===== config.mk =====
export PLATFORM = ihp-sg13g2
export DESIGN_NAME = stack_arbiter
export DESIGN_NICKNAME = d
export VERILOG_FILES = /design/src/rtl/stack_arbiter.sv
export SDC_FILE = /design/constraint.sdc
export NUM_CORES = 1
export LEC_CHECK = 0
export ABC_AREA = 1
export ABC_CLOCK_PERIOD_IN_PS = 1850
export BUFFER_PORTS_ARGS = -buffer_cell sg13g2_buf_2
export CAP_MARGIN = 20
export CORE_UTILIZATION = 55
export CTS_CLUSTER_DIAMETER = 120
export DETAILED_ROUTE_END_ITERATION = 8
export PLACE_DENSITY = 0.87
export RECOVER_POWER = 25
export SLEW_MARGIN = 20
export SYNTH_ARGS = -nofsm -noshare
export SYNTH_HDL_FRONTEND = slang
export SYNTH_SLANG_ARGS = --single-unit

===== constraint.sdc =====
create_clock -name clk -period 1.85 [get_ports clk]
set_clock_uncertainty 0.1 [all_clocks]
set_input_delay 0.0925 -clock clk [delete_from_list [all_inputs] [get_ports clk]]
set_output_delay 0.0925 -clock clk [all_outputs]
set_load 0.005 [all_outputs]

===== src/rtl/stack_arbiter.sv =====
// Round-robin arbiter/sequencer for two push/pop requesters sharing one LIFO stack.
// Handshake: reqN stays high with opN/dinN stable until a one-cycle ackN; rsp_* are valid in that ack cycle.
module stack_arbiter #(
   parameter int W     = 8,
   parameter int REJ_W = 8
) (
   input  logic             clk,
   input  logic             reset,
   input  logic             req0,
   input  logic             req1,
   input  logic             op0,
   input  logic             op1,
   input  logic [W-1:0]     din0,
   input  logic [W-1:0]     din1,
   output logic             ack0,
   output logic             ack1,
   output logic [W-1:0]     rsp_data,
   output logic             rsp_err,
   output logic             gnt_id,
   output logic             busy,
   output logic [REJ_W-1:0] rej_cnt,
   output logic             stk_pushpop,
   output logic             stk_en,
   output logic [W-1:0]     stk_in,
   input  logic [W-1:0]     stk_out,
   input  logic             stk_empty,
   input  logic             stk_full,
   output logic [1:0]       dbg_state
);

   typedef enum logic [1:0] {IDLE = 2'd0, ISSUE = 2'd1, CAPTURE = 2'd2, ACK = 2'd3} state_t;

   state_t           state, state_nxt;
   logic             last, last_d;
   logic             op_q, op_d;
   logic             sel, sel_op, start, illegal;
   logic [W-1:0]     sel_din;
   logic             ack0_d, ack1_d, rsp_err_d, gnt_d, busy_d, pp_d, en_d;
   logic [W-1:0]     rsp_data_d, stk_in_d;
   logic [REJ_W-1:0] rej_d;

   assign dbg_state = state;

   always_ff @(posedge clk) begin
      if (reset) begin
         state       <= IDLE;
         last        <= 1'b1;
         op_q        <= 1'b0;
         ack0        <= 1'b0;
         ack1        <= 1'b0;
         rsp_data    <= '0;
         rsp_err     <= 1'b0;
         gnt_id      <= 1'b0;
         busy        <= 1'b0;
         rej_cnt     <= '0;
         stk_pushpop <= 1'b0;
         stk_en      <= 1'b0;
         stk_in      <= '0;
      end else begin
         state       <= state_nxt;
         last        <= last_d;
         op_q        <= op_d;
         ack0        <= ack0_d;
         ack1        <= ack1_d;
         rsp_data    <= rsp_data_d;
         rsp_err     <= rsp_err_d;
         gnt_id      <= gnt_d;
         busy        <= busy_d;
         rej_cnt     <= rej_d;
         stk_pushpop <= pp_d;
         stk_en      <= en_d;
         stk_in      <= stk_in_d;
      end
   end

   // On contention the requester that was not served last wins.
   always_comb begin
      start   = req0 | req1;
      sel     = (req0 && req1) ? ~last : req1;
      sel_op  = sel ? op1 : op0;
      sel_din = sel ? din1 : din0;
      illegal = sel_op ? stk_empty : stk_full;
      state_nxt = state;
      case (state)
         IDLE:    if (start) state_nxt = illegal ? ACK : ISSUE;
         ISSUE:   state_nxt = CAPTURE;
         CAPTURE: state_nxt = ACK;
         ACK:     state_nxt = IDLE;
         default: state_nxt = IDLE;
      endcase
   end

   // Next values for the registered outputs; the stack is only touched for legal ops.
   always_comb begin
      last_d     = last;
      op_d       = op_q;
      ack0_d     = 1'b0;
      ack1_d     = 1'b0;
      rsp_data_d = rsp_data;
      rsp_err_d  = rsp_err;
      gnt_d      = gnt_id;
      rej_d      = rej_cnt;
      pp_d       = stk_pushpop;
      en_d       = 1'b0;
      stk_in_d   = stk_in;
      busy_d     = (state_nxt != IDLE);
      case (state)
         IDLE: begin
            if (start) begin
               gnt_d = sel;
               op_d  = sel_op;
               if (illegal) begin
                  rsp_err_d = 1'b1;
                  ack0_d    = ~sel;
                  ack1_d    = sel;
                  rej_d     = (&rej_cnt) ? rej_cnt : rej_cnt + 1'b1;
               end else begin
                  en_d     = 1'b1;
                  pp_d     = sel_op;
                  stk_in_d = sel_din;
               end
            end
         end
         CAPTURE: begin
            if (op_q) rsp_data_d = stk_out;
            ack0_d = ~gnt_id;
            ack1_d = gnt_id;
         end
         ACK: begin
            last_d    = gnt_id;
            rsp_err_d = 1'b0;
         end
         default: ;
      endcase
   end

endmodule

* After elaboration in Yosys (flattened, before gate mapping) *
Index checks and enable logic that the tools add are counted.

word-level totals
  register bits = 35
  input bits = 32

operators by class
  add/subtract/negate cells = 1
  equality and inequality tests = 5
  muxes and demuxes = 17
  bitwise operators = 8
  reductions and logical operators = 11

operator list
  operator                                                                count
  1-bit two-way mux                                                       10
  8-bit by 1-bit adder with 8-bit output (second input constant)          1
  8-bit two-way mux                                                       1
  2-bit one-hot mux with 4 select lines                                   1
  8-bit AND reduction                                                     1
  1-bit inverter                                                          7
  1-bit one-hot mux with 2 select lines                                   3
  3-bit AND reduction                                                     2
  2-bit equality test (second input constant)                             2
  2-bit two-way mux                                                       2
  2-bit != test (second input constant)                                   2
  2-bit AND reduction                                                     2
  4-bit AND reduction                                                     1
  2-bit nonzero test                                                      2
  3-bit OR reduction                                                      1
  2-bit by 1-bit equality test with 1-bit output (second input constant)  1
  2-bit zero test                                                         1
  1-bit logical AND                                                       1
  1-bit OR                                                                1

* Logic depth before layout (Yosys ltp) *
Gate-level depths: netlist of the first run.

  depth after elaboration = 8
  mapped depth = 11

* Worst setup path after synthesis of the first run *
No wires, ideal clock.

  path type = register -> register
  start point = register rej_cnt[0]
  end point = register rej_cnt[0]
  arrival = 0.929 ns
  data required time = 1.630 ns
  path slack = 0.700 ns
  stages on the path, launching flop included = 9
  path buffers = 0
  cell sequence = dfrbpq_1 > nand2_2 > nor3_2 > nand3_1 > nor3_2 > nor2_2 > nand2_1 > nand2_1 > nor2_1

between the ends
  cells in the longest elaborated chain, start to end = 3

ends and longest elaborated chain
  what                                                                            RTL line  text
  from (decl)                                                                     21        output logic [REJ_W-1:0] rej_cnt,
  from (signal assigned)                                                          69        rej_cnt <= rej_d;
  branches (longest 3 deep; another with 8-bit by 1-bit adder with 8-bit output)  --

Several ways; the timed one is not identified.
A chain may end at the register's enable or synchronous reset.

* Worst setup path in the final report of the first run *
  start point = register state[0] (netlist: dbg_state[0])
  end point = register rej_cnt[0]

between the ends
  cells in the longest elaborated chain, start to end = 2

ends and longest elaborated chain
  what                                  RTL line  text
  from (decl)                           33        state_t state, state_nxt;
  from (signal assigned)                60        state <= state_nxt;
  2-bit zero test                       107       case (state)
  4-bit AND reduction (no source line)  --

Every way passes these cells.

==> flow_metrics.tcl, run 1 <==
set metrics [dict create \
    cts_tree "done" \
    num-nets-final 366 \
    instances_no_fill 337 \
    period_needed_ns 1.435 \
    worstSkewPairLatency_ns 0.22 \
    antenna_found_initial 0 \
    finalSetupViolCount 0 \
    placed_cells 314 \
    synth_cell_types 22 \
    numPortBuffers 64 \
    drive_gt1_frac 0.1988 \
    clockRootBuffer "buf_4" \
    die_area_sq_um 12380 \
    grt_pass1_wl_um 10550 \
    fin_hold_ws_ns 0.02239 \
    cp_common_cell "nand2_1" \
    vias 1681 \
    cp_slowest_stage_delay_ns 0.35 \
    worst_pin_slew_ns 0.3088 \
    vias_per_cell 4.988 \
    clk_pin_slew_ns 0.04 \
    cp.required_ns 1.86 \
    ir_drop_v 0.003225 \
    syn_to_final_growth_pct 33.86 \
    multi_input_area_sq_um 1227 \
    metal2_length_um 3706 \
    routed_wl_um 6492 \
    htreeDepth 3 \
    synth.largest_area_cell "dfrbpq_1" \
    yosysTopAreaCellShare 0.5360 \
    cts_made_buffers 9 \
    start_kind "flip-flop" \
    finalMaxSlewViolations 0 \
    gr-total-overflow 0 \
    pin_count 65 \
    taps 0 \
    synth_area_sq_um 3199 \
    dr_wl_metal4_um 312 \
    rows 19 \
    relSlewSlack 0.8769 \
    hpwl_um 5078 \
    drv_cap 0 \
    ys_seq_elements 35 \
    grtUsageTotal 0.07852 \
    routedWlPerCell_um 19.26 \
    layout_commonest_cell "buf_2" \
    crit_chain "inv_1 > nand2_1 > nor2_1 > nand3_1 > nor2_2 > nand2_1 > nand2_1 > nor2_1" \
    nFillCells 239 \
    seq_area_sq_um 1715 \
    synthCells 213 \
    routed.top_layer "Metal4" \
    drv_fanout 0 \
    max_freq_mhz 696.9 \
    grt_pass1_vias 1680 \
    ys_top_cells_by_area "dfrbpq_1, a21oi_1, nor2_1, inv_1, nand2_1" \
    cp_slowest_cell "nand3_1" \
    rsz0062_at_grt "false" \
    hold_class "in -> reg" \
    start_util 0.5873 \
    finalHoldViolations 0 \
    final_util 0.7861 \
    status "completed" \
    hp-start "req0" \
    critPathMaxFanout 8 \
    arrival_ns 1.45 \
    wl_metal3_um 2473 \
    drc 0 \
    clockBufferDepth 2 \
    crit_start "dbg_state[0]" \
    power_density_nw_per_um2 383.6 \
    r2r_slack_ns 0.42 \
    post-route-period-util 0.7757 \
    worstSetupPathType "reg -> reg" \
    grt_max_degree 9 \
    coreArea_sq_um 5447 \
    fp.dieH_um 111.3 \
    rr_startpoint "dbg_state[0]" \
    leakage_nw 98.31 \
    globalplace.congestion 0.5215 \
    avgSynthCellArea_sq_um 15.02 \
    yosysWarningCount 1 \
    final_cell_mix "buf_2, dfrbpq_1, tiehi, nor2_1, a21oi_1" \
    setup.worst_path.end_class "flip-flop" \
    drtIter0Drc 108 \
    die_x_um 111.3 \
    cts-resized-gates 0 \
    synth-seq-area-share 0.5360 \
    postRouteAntennaNets 0 \
    setup_tns_ns 0 \
    drt_first_pass_iters 4 \
    cts_sinks 35 \
    insertedDiodeCount 0 \
]
## stage by stage
| step | worst slack, ns | power, W | area, sq um |
|---|---|---|---|
| detailed placement | 0.4452 | 0.001280 | 4008 |
| floorplan | 0.7005 | 0.001207 | 3446 |
| global route | 0.2892 | 0.001716 | 4282 |
| CTS | 0.4330 | 0.001655 | 4313 |
| finish | 0.4150 | 0.001642 | 4282 |
| global placement | 0.5328 | 0.001272 | 4008 |
## worst paths after layout
| check | cells after the start | end |
|---|---|---|
| worst max-delay path | 8 | rej_cnt[0] |
| worst min-delay path | 3 | dbg_state[0] |
| worst max register to register | 8 | rej_cnt[0] |
| worst min register to register | 2 | stk_in[4] |
## sequential cells by signal, summed over array words and instances, names as in the netlist, 2 cells and up
| signal | count |
|---|---|
| rej_cnt | 8 |
| stk_in | 8 |
| dbg_state | 2 |
| rsp_data | 8 |
## critical path: cells and delay by family, from the launching register on
| family | cells | cell delay, ns |
|---|---|---|
| buf+inv | 1 | 0.06 |
| simple gates | 7 | 0.95 |
| flops | 1 | 0.21 |
## synthesized netlist by cell type
master	count
nor2_1	34
buf_8	2
nor2b_1	13
nand2b_1	1
nand3_1	10
a21oi_1	34
inv_1	28
a22oi_1	1
nor2_2	2
nand4_1	1
nor3_2	2
nand2_1	17
buf_1	5
nor3_1	6
and2_1	1
o21ai_1	10
or2_1	1
tiehi	1
buf_4	1
nand2_2	7
xnor2_1	1
dfrbpq_1	35
## power breakdown
part | total [W] | switching, W | internal, W
combinational | 0.000180 | 0.0000996 | 0.0000803
sequential | 0.00110 | 0.0000185 | 0.00108
clock | 0.000366 | 0.000180 | 0.000186
total | 0.00164 | 0.000298 | 0.00134
## layer usage
metal   up-vias  global-route usage
Metal2      695              0.2233
Metal3       69              0.1061
Metal4        0                   0
Metal1      917                   -
Metal5        -                   0
## cells by family (layout without fill, tap and decap cells)
| kind of cell | count (synthesis) | in the layout | share of synthesized area |
|---|---|---|---|
| compound gates | 45 | 45 | 0.1282 |
| xor+xnor | 1 | 1 | 0.004538 |
| buf+inv | 36 | 126 | 0.07828 |
| flops | 35 | 35 | 0.5360 |
| other cells | 1 | 35 | 0.002269 |
| simple gates | 95 | 95 | 0.2507 |
## final cells by class
type	count	area share
clock buffers	9	0.03051
clock inverters	5	0.006356
inverters	28	0.03559
multi-input cells	141	0.2864
flip-flops and latches	35	0.4004
tie cells	35	0.05932
repair buffers	84	0.1814
## what timing repair did
item / in CTS / in global routing
setup buffers: 0 / 0
hold buffers: 9 / 0
hold endpoints to repair: 11 / 0
Note: power is estimated with default switching activity, not from simulation.
==> run 2: changes to the inputs <==
ABC_AREA = 0   (was 1)
ABC_CLOCK_PERIOD_IN_PS = 1200   (was 1850)
CORE_UTILIZATION = 46   (was 55)
PLACE_DENSITY = 0.77   (was 0.87)
clock period = 1.2 ns   (was 1.85 ns; I/O delays follow)
==> run 2 against run 1 <==
Effect of this change:
- the flow now finishes with violations (negative setup slack)
- critical path depth grew 1
- first-iteration DRC count down 19%
- via count increased by 1.8%
- global-route usage down 0.93 points
- largest cell class unchanged
==> flow_metrics.tcl, run 2 <==
set metrics [dict create \
    worstSetupPathType "reg -> reg" \
    synthXorXnorAreaFrac 0 \
    yosys.area_share.simple 0.2142 \
    arrival_ns 1.19 \
    ys_seq_elements 35 \
    syn_to_final_growth_pct 45.11 \
    drtIter0Drc 88 \
    finalMaxSlewViolations 0 \
    vias 1712 \
    globalplace.congestion 0.4684 \
    p_sw_w 0.0004802 \
    synth.largest_area_cell "dfrbpq_1" \
    worstSkewPairLatency_ns 0.22 \
    synth_mux_area_frac 0.05088 \
    start_kind "flip-flop" \
    layout_commonest_cell "buf_2" \
    power.share.clock 0.212 \
    setup.worst_path.end_class "flip-flop" \
    die_area_sq_um 14050 \
    synth_compound_gate_area_share 0.1413 \
    metal2_length_um 4110 \
    finalHoldViolations 0 \
    synth_cell_types 27 \
    drv_cap 0 \
    violations "negative setup slack" \
    synth_comb_area_leader "simple AND/OR/NAND/NOR gates" \
    cp_top_family "buffers and inverters" \
    relSlewSlack 0.9111 \
    leakage_nw 145.4 \
    critPathMaxFanout 6 \
    grtUsageTotal 0.06920 \
    cp_slowest_stage_delay_ns 0.20 \
    grt_max_degree 9 \
    drv_fanout 0 \
    gr-total-overflow 0 \
    postRouteAntennaNets 0 \
    start_util 0.4869 \
    yosysMostFrequentCell "dfrbpq_1" \
    num-nets-final 368 \
    period_needed_ns 1.202 \
    fp.dieH_um 118.5 \
    coreArea_sq_um 6592 \
    yosysTopAreaCellShare 0.5342 \
    combPwrFrac 0.147 \
    die_x_um 118.5 \
    crit_chain "nand2_2 > buf_2 > a21oi_2 > a221oi_1 > buf_2 > buf_8 > buf_8 > or3_1 > a21oi_2" \
    numPortBuffers 64 \
    routed_wl_um 6994 \
    htreeDepth 3 \
    ir_drop_v 0.007034 \
    dr_wl_metal4_um 178 \
    synthCells 194 \
    power_density_nw_per_um2 564.3 \
    synth-seq-area-share 0.5342 \
    drt_first_pass_iters 4 \
    cts_made_buffers 9 \
    cts_sinks 35 \
    post-route-period-util 1.001 \
    sequentialPowerShare 0.641 \
    hold_class "in -> reg" \
    hpwl_um 5462 \
    drive_gt1_frac 0.2625 \
    synth_commonest_cells "dfrbpq_1, nand2_1, a21oi_1" \
    final_cell_mix "buf_2, tiehi, buf_1, dfrbpq_1, nand2_1" \
    pre_cts_ws_ns -0.09834 \
    max_freq_mhz 832.2 \
    drc 0 \
    rr_startpoint "last" \
    yosys_most_used_dff "dfrbpq_1" \
    wl_metal3_um 2704 \
    cp.required_ns 1.19 \
    grt_pass1_vias 1744 \
    finalSetupViolCount 1 \
    clockBufferDepth 2 \
    ys_top_cells_by_area "dfrbpq_1, nand2_1, a21oi_1, mux2_1, a221oi_1" \
    status "finished with violations" \
    yosysWarningCount 1 \
    fin_ws_ns -0.001569 \
    r2r_slack_ns -0.002 \
    rows 21 \
    vias_per_cell 5.050 \
    worst_pin_slew_ns 0.2229 \
    cp_slowest_cell "dfrbpq_2" \
    grt_pass1_wl_um 11010 \
    cts_tree "done" \
    setup_tns_ns -0.001569 \
    rsz0062_at_grt "true" \
    p_int_w 0.002148 \
    pin_count 65 \
    hp-start "req0" \
    insertedDiodeCount 0 \
    taps 0 \
    swShare 0.1827 \
    clk_pin_slew_ns 0.04 \
    nFillCells 337 \
    synth_area_sq_um 3210 \
    clockRootBuffer "buf_4" \
    path_buf_inv 4 \
    crit_start "last" \
    antenna_found_initial 0 \
    avgSynthCellArea_sq_um 16.54 \
    top_regs "rej_cnt: 8 flops, rsp_data: 8 flops, stk_in: 8 flops" \
    routedWlPerCell_um 20.63 \
]
[run 2: cell types whose count changed in the layout (fill, tap and decap cells not counted), moves of 8 or more]
| cell | previous run | this run |
|---|---|---|
| nor2b_1 | 13 | 3 |
| inv_1 | 33 | 21 |
| a21oi_2 | 0 | 8 |
| a221oi_1 | 0 | 9 |
| nor2_1 | 34 | 15 |
| buf_2 | 47 | 56 |
| mux2_1 | 0 | 9 |
| a21oi_1 | 34 | 13 |
| nand2_1 | 17 | 27 |
[run 2: layer usage]
metal / part of all wire / vias to the layer above / GRT usage
Metal5: 0 / - / 0
Metal4: 0.025 / 0 / 0.001355
Metal3: 0.39 / 16 / 0.09603
Metal1: - / 951 / -
Metal2: 0.59 / 745 / 0.1917
[run 2: path summary, 6_finish.rpt]
| path | end | depth (start not counted) |
|---|---|---|
| hold reg to reg | rsp_data[4] | 2 |
| setup / recovery | rej_cnt[1] | 9 |
| setup reg to reg | rej_cnt[1] | 9 |
| hold / removal | dbg_state[0] | 3 |
[run 2: tightest hold or removal path, cell delays in order]
cell and delay, ns:
buf_2 0.07, nor2_1 0.06, a21oi_1 0.07
[run 2: kinds of logic (layout without fill, tap and decap cells)]
| kind of cell | after synthesis | in the layout |
|---|---|---|
| compound gates | 44 | 44 |
| other cells | 1 | 35 |
| mux | 9 | 9 |
| flops | 35 | 35 |
| buf+inv | 26 | 137 |
| simple gates | 79 | 79 |
[run 2: layout make-up]
cell class	instances	area, sq um	share of cell area
Tie cell	35	254.0	0.05454
Timing Repair Buffer	107	1071	0.2298
Sequential cell	35	1716	0.3685
Clock buffer	9	130.6	0.02805
Inverter	16	87.09	0.01870
Multi-Input combinational cell	132	1372	0.2945
Clock inverter	5	27.22	0.005843
[run 2: timing repair]
| action | 4_1_cts | 5_1_grt |
|---|---|---|
| resized for setup | 9 | 12 |
| hold buffers | 10 | 0 |
| setup buffers | 2 | 3 |
| endpoints found under the hold margin | 11 | 0 |
| endpoints found under the setup margin | 20 | 24 |
| pin swaps | 9 | 11 |
[run 2: through the flow]
stage / cells / power (W) / util / instance area (sq um) / hold slack, ns
2_1_floorplan: 228 / 0.001871 / - / 3456 / 0.06576
3_3_place_gp: 310 / 0.002020 / 0.6342 / 4180 / 0.1085
3_5_place_dp: 310 / 0.002027 / 0.6342 / 4180 / 0.1024
4_1_cts: 336 / 0.002631 / 0.6961 / 4589 / 0.01330
5_1_grt: 339 / 0.002731 / 0.7066 / 4658 / 0.01948
6_report: 339 / 0.002628 / 0.7066 / 4658 / 0.01408
[run 2: power groups by stage]
stage          clock network (W)  registers, W  logic [W]
2_1_floorplan                  0       0.00171   0.000164
3_3_place_gp                   0       0.00170   0.000322
3_5_place_dp                   0       0.00170   0.000326
4_1_cts                 0.000576       0.00168   0.000371
5_1_grt                 0.000618       0.00169   0.000426
6_report                0.000557       0.00168   0.000387
==> run 3: changes to the inputs <==
REMOVE_ABC_BUFFERS = 1   (was default)
==> run 3 against run 2 <==
Effect of this change:
- the flow still finishes with violations (negative setup slack)
- sequential power barely moved
- total power is essentially flat
- via count rose by 2.2%
- critical path depth shrank 2
==> flow_metrics.tcl, run 3 (synthesized netlist as in run 2, its figures left out) <==
set metrics [dict create \
    status "finished with violations" \
    violations "negative setup slack" \
    drc 0 \
    cts_tree "done" \
    gr-total-overflow 0 \
    top_regs "rej_cnt: 8 flops, rsp_data: 8 flops, stk_in: 8 flops" \
    power_density_nw_per_um2 571.1 \
    worst_pin_slew_ns 0.1785 \
    finalSetupViolCount 19 \
    instances_no_fill 339 \
    grt_max_degree 9 \
    arrival_ns 1.28 \
    grtUsageTotal 0.07235 \
    routedWlPerCell_um 21.04 \
    drt_first_pass_iters 4 \
    finalMaxSlewViolations 0 \
    placed_cells 308 \
    taps 0 \
    grt_pass1_wl_um 11120 \
    p_total_w 0.002627 \
    ir_drop_v 0.005151 \
    worstSetupEndpoint "stk_in[5]" \
    relSlewSlack 0.9288 \
    rr_endpoint "stk_in[5]" \
    drtIter0Drc 76 \
    r2r_slack_ns -0.10 \
    fp.dieH_um 118.5 \
    cts_made_buffers 9 \
    htreeDepth 3 \
    insertedDiodeCount 0 \
    vias_per_cell 5.162 \
    syn_to_final_growth_pct 43.30 \
    max_freq_mhz 768.6 \
    worstSkewPairLatency_ns 0.23 \
    holdPathStages 4 \
    finalHoldViolations 0 \
    num-nets-final 368 \
    grt_pass1_vias 1785 \
    post-route-period-util 1.084 \
    pin_count 65 \
    ff2ff_path_depth 7 \
    numPortBuffers 64 \
    start_kind "flip-flop" \
    rr_startpoint "last" \
    clockRootBuffer "buf_4" \
    globalplace.congestion 0.4767 \
    vias 1750 \
    seq_area_sq_um 1716 \
    final_area_sq_um 4600 \
    clk_pin_slew_ns 0.04 \
    drv_cap 0 \
    start_util 0.4869 \
    coreArea_sq_um 6592 \
    setup.worst_path.end_class "flip-flop" \
    postRouteAntennaNets 0 \
    multi_input_area_sq_um 1335 \
    final_cell_mix "buf_2, buf_1, tiehi, dfrbpq_1, nand2_1" \
    leakage_nw 152.5 \
    rsz0062_at_grt "true" \
    nFillCells 319 \
    layout_commonest_cell "buf_2" \
    crit_start "last" \
    dpl_cell_area_sq_um 4144 \
    cp.required_ns 1.17 \
    critPathMaxFanout 8 \
    drive_gt1_frac 0.2389 \
    fin_ws_ns -0.1011 \
    rows 21 \
    worstSetupPathType "reg -> reg" \
    cts_sinks 35 \
    antenna_found_initial 0 \
    routed_wl_um 7134 \
    clockBufferDepth 2 \
    hold_class "in -> reg" \
    setup_tns_ns -0.9426 \
    final_util 0.6978 \
    period_needed_ns 1.301 \
    die_x_um 118.5 \
    hpwl_um 5384 \
    drv_fanout 0 \
    die_area_sq_um 14050 \
]
[run 3: changes by cell type in the layout (fill, tap and decap cells not counted)]
| cell | change |
|---|---|
| buf_2 | +1 |
| buf_8 | -1 |
| a21oi_1 | +7 |
| buf_1 | +1 |
| and4_1 | +1 |
| nor2_2 | +1 |
| a21oi_2 | -7 |
| nor2_1 | -1 |
| and4_2 | -1 |
| buf_4 | -1 |
[run 3: repair_timing]
action / CTS / global route
resized for setup: 10 / 8
pin swaps: 13 / 13
endpoints found under the setup margin: 12 / 29
setup buffers: 8 / 3
hold endpoints to repair: 11 / 0
hold buffers: 10 / 0
[run 3: final cells by class]
cell class              count  area share
clock inverters             5    0.005917
tie cells                  35     0.05523
repair buffers            107      0.2280
clock buffers               9     0.02840
flip-flops and latches     35      0.3732
multi-input cells         132      0.2903
inverters                  16     0.01893
[run 3: worst max-delay path, stage by stage, from the launching register on]
cell and delay, ns:
dfrbpq_2 0.19, nand2_2 0.06, a21o_1 0.14, a221oi_1 0.18
buf_2 0.16, nand2_2 0.08, buf_8 0.09, a221oi_1 0.16
[run 3: report_power, final]
group	internal [W]	switching (W)	total (W)
sequential	0.00166	0.0000230	0.00168
clock	0.000287	0.000282	0.000569
combinational	0.000190	0.000184	0.000374
total	0.00214	0.000488	0.00263
[run 3: routing by layer]
metal   GRT usage  part of all wire  routed length (um)
Metal2     0.2002              0.58                4156
Metal3    0.09577              0.38                2713
Metal4   0.007791             0.037                 265
Metal5          0                 0                   0
[run 3: how the worst min path moves through the flow]
stage | endpoint | slack [ns] | start
5_1_grt | dbg_state[0] | 0.02 | req0
3_5_place_dp | rsp_data[6] | 0.14 | stk_out[6]
4_1_cts | stk_pushpop | 0.009 | stk_empty
2_1_floorplan | dbg_state[1] | 0.01 | reset
6_report | stk_pushpop | 0.01 | stk_empty
3_3_place_gp | rsp_data[6] | 0.13 | stk_out[6]
[run 3: through the flow]
| step | setup slack, ns | hold slack [ns] |
|---|---|---|
| floorplan | -0.8507 | 0.01272 |
| global placement | -0.01315 | 0.1312 |
| detailed placement | -0.1642 | 0.1388 |
| CTS | -0.08323 | 0.008937 |
| global route | -0.1758 | 0.02485 |
| finish | -0.1011 | 0.01394 |
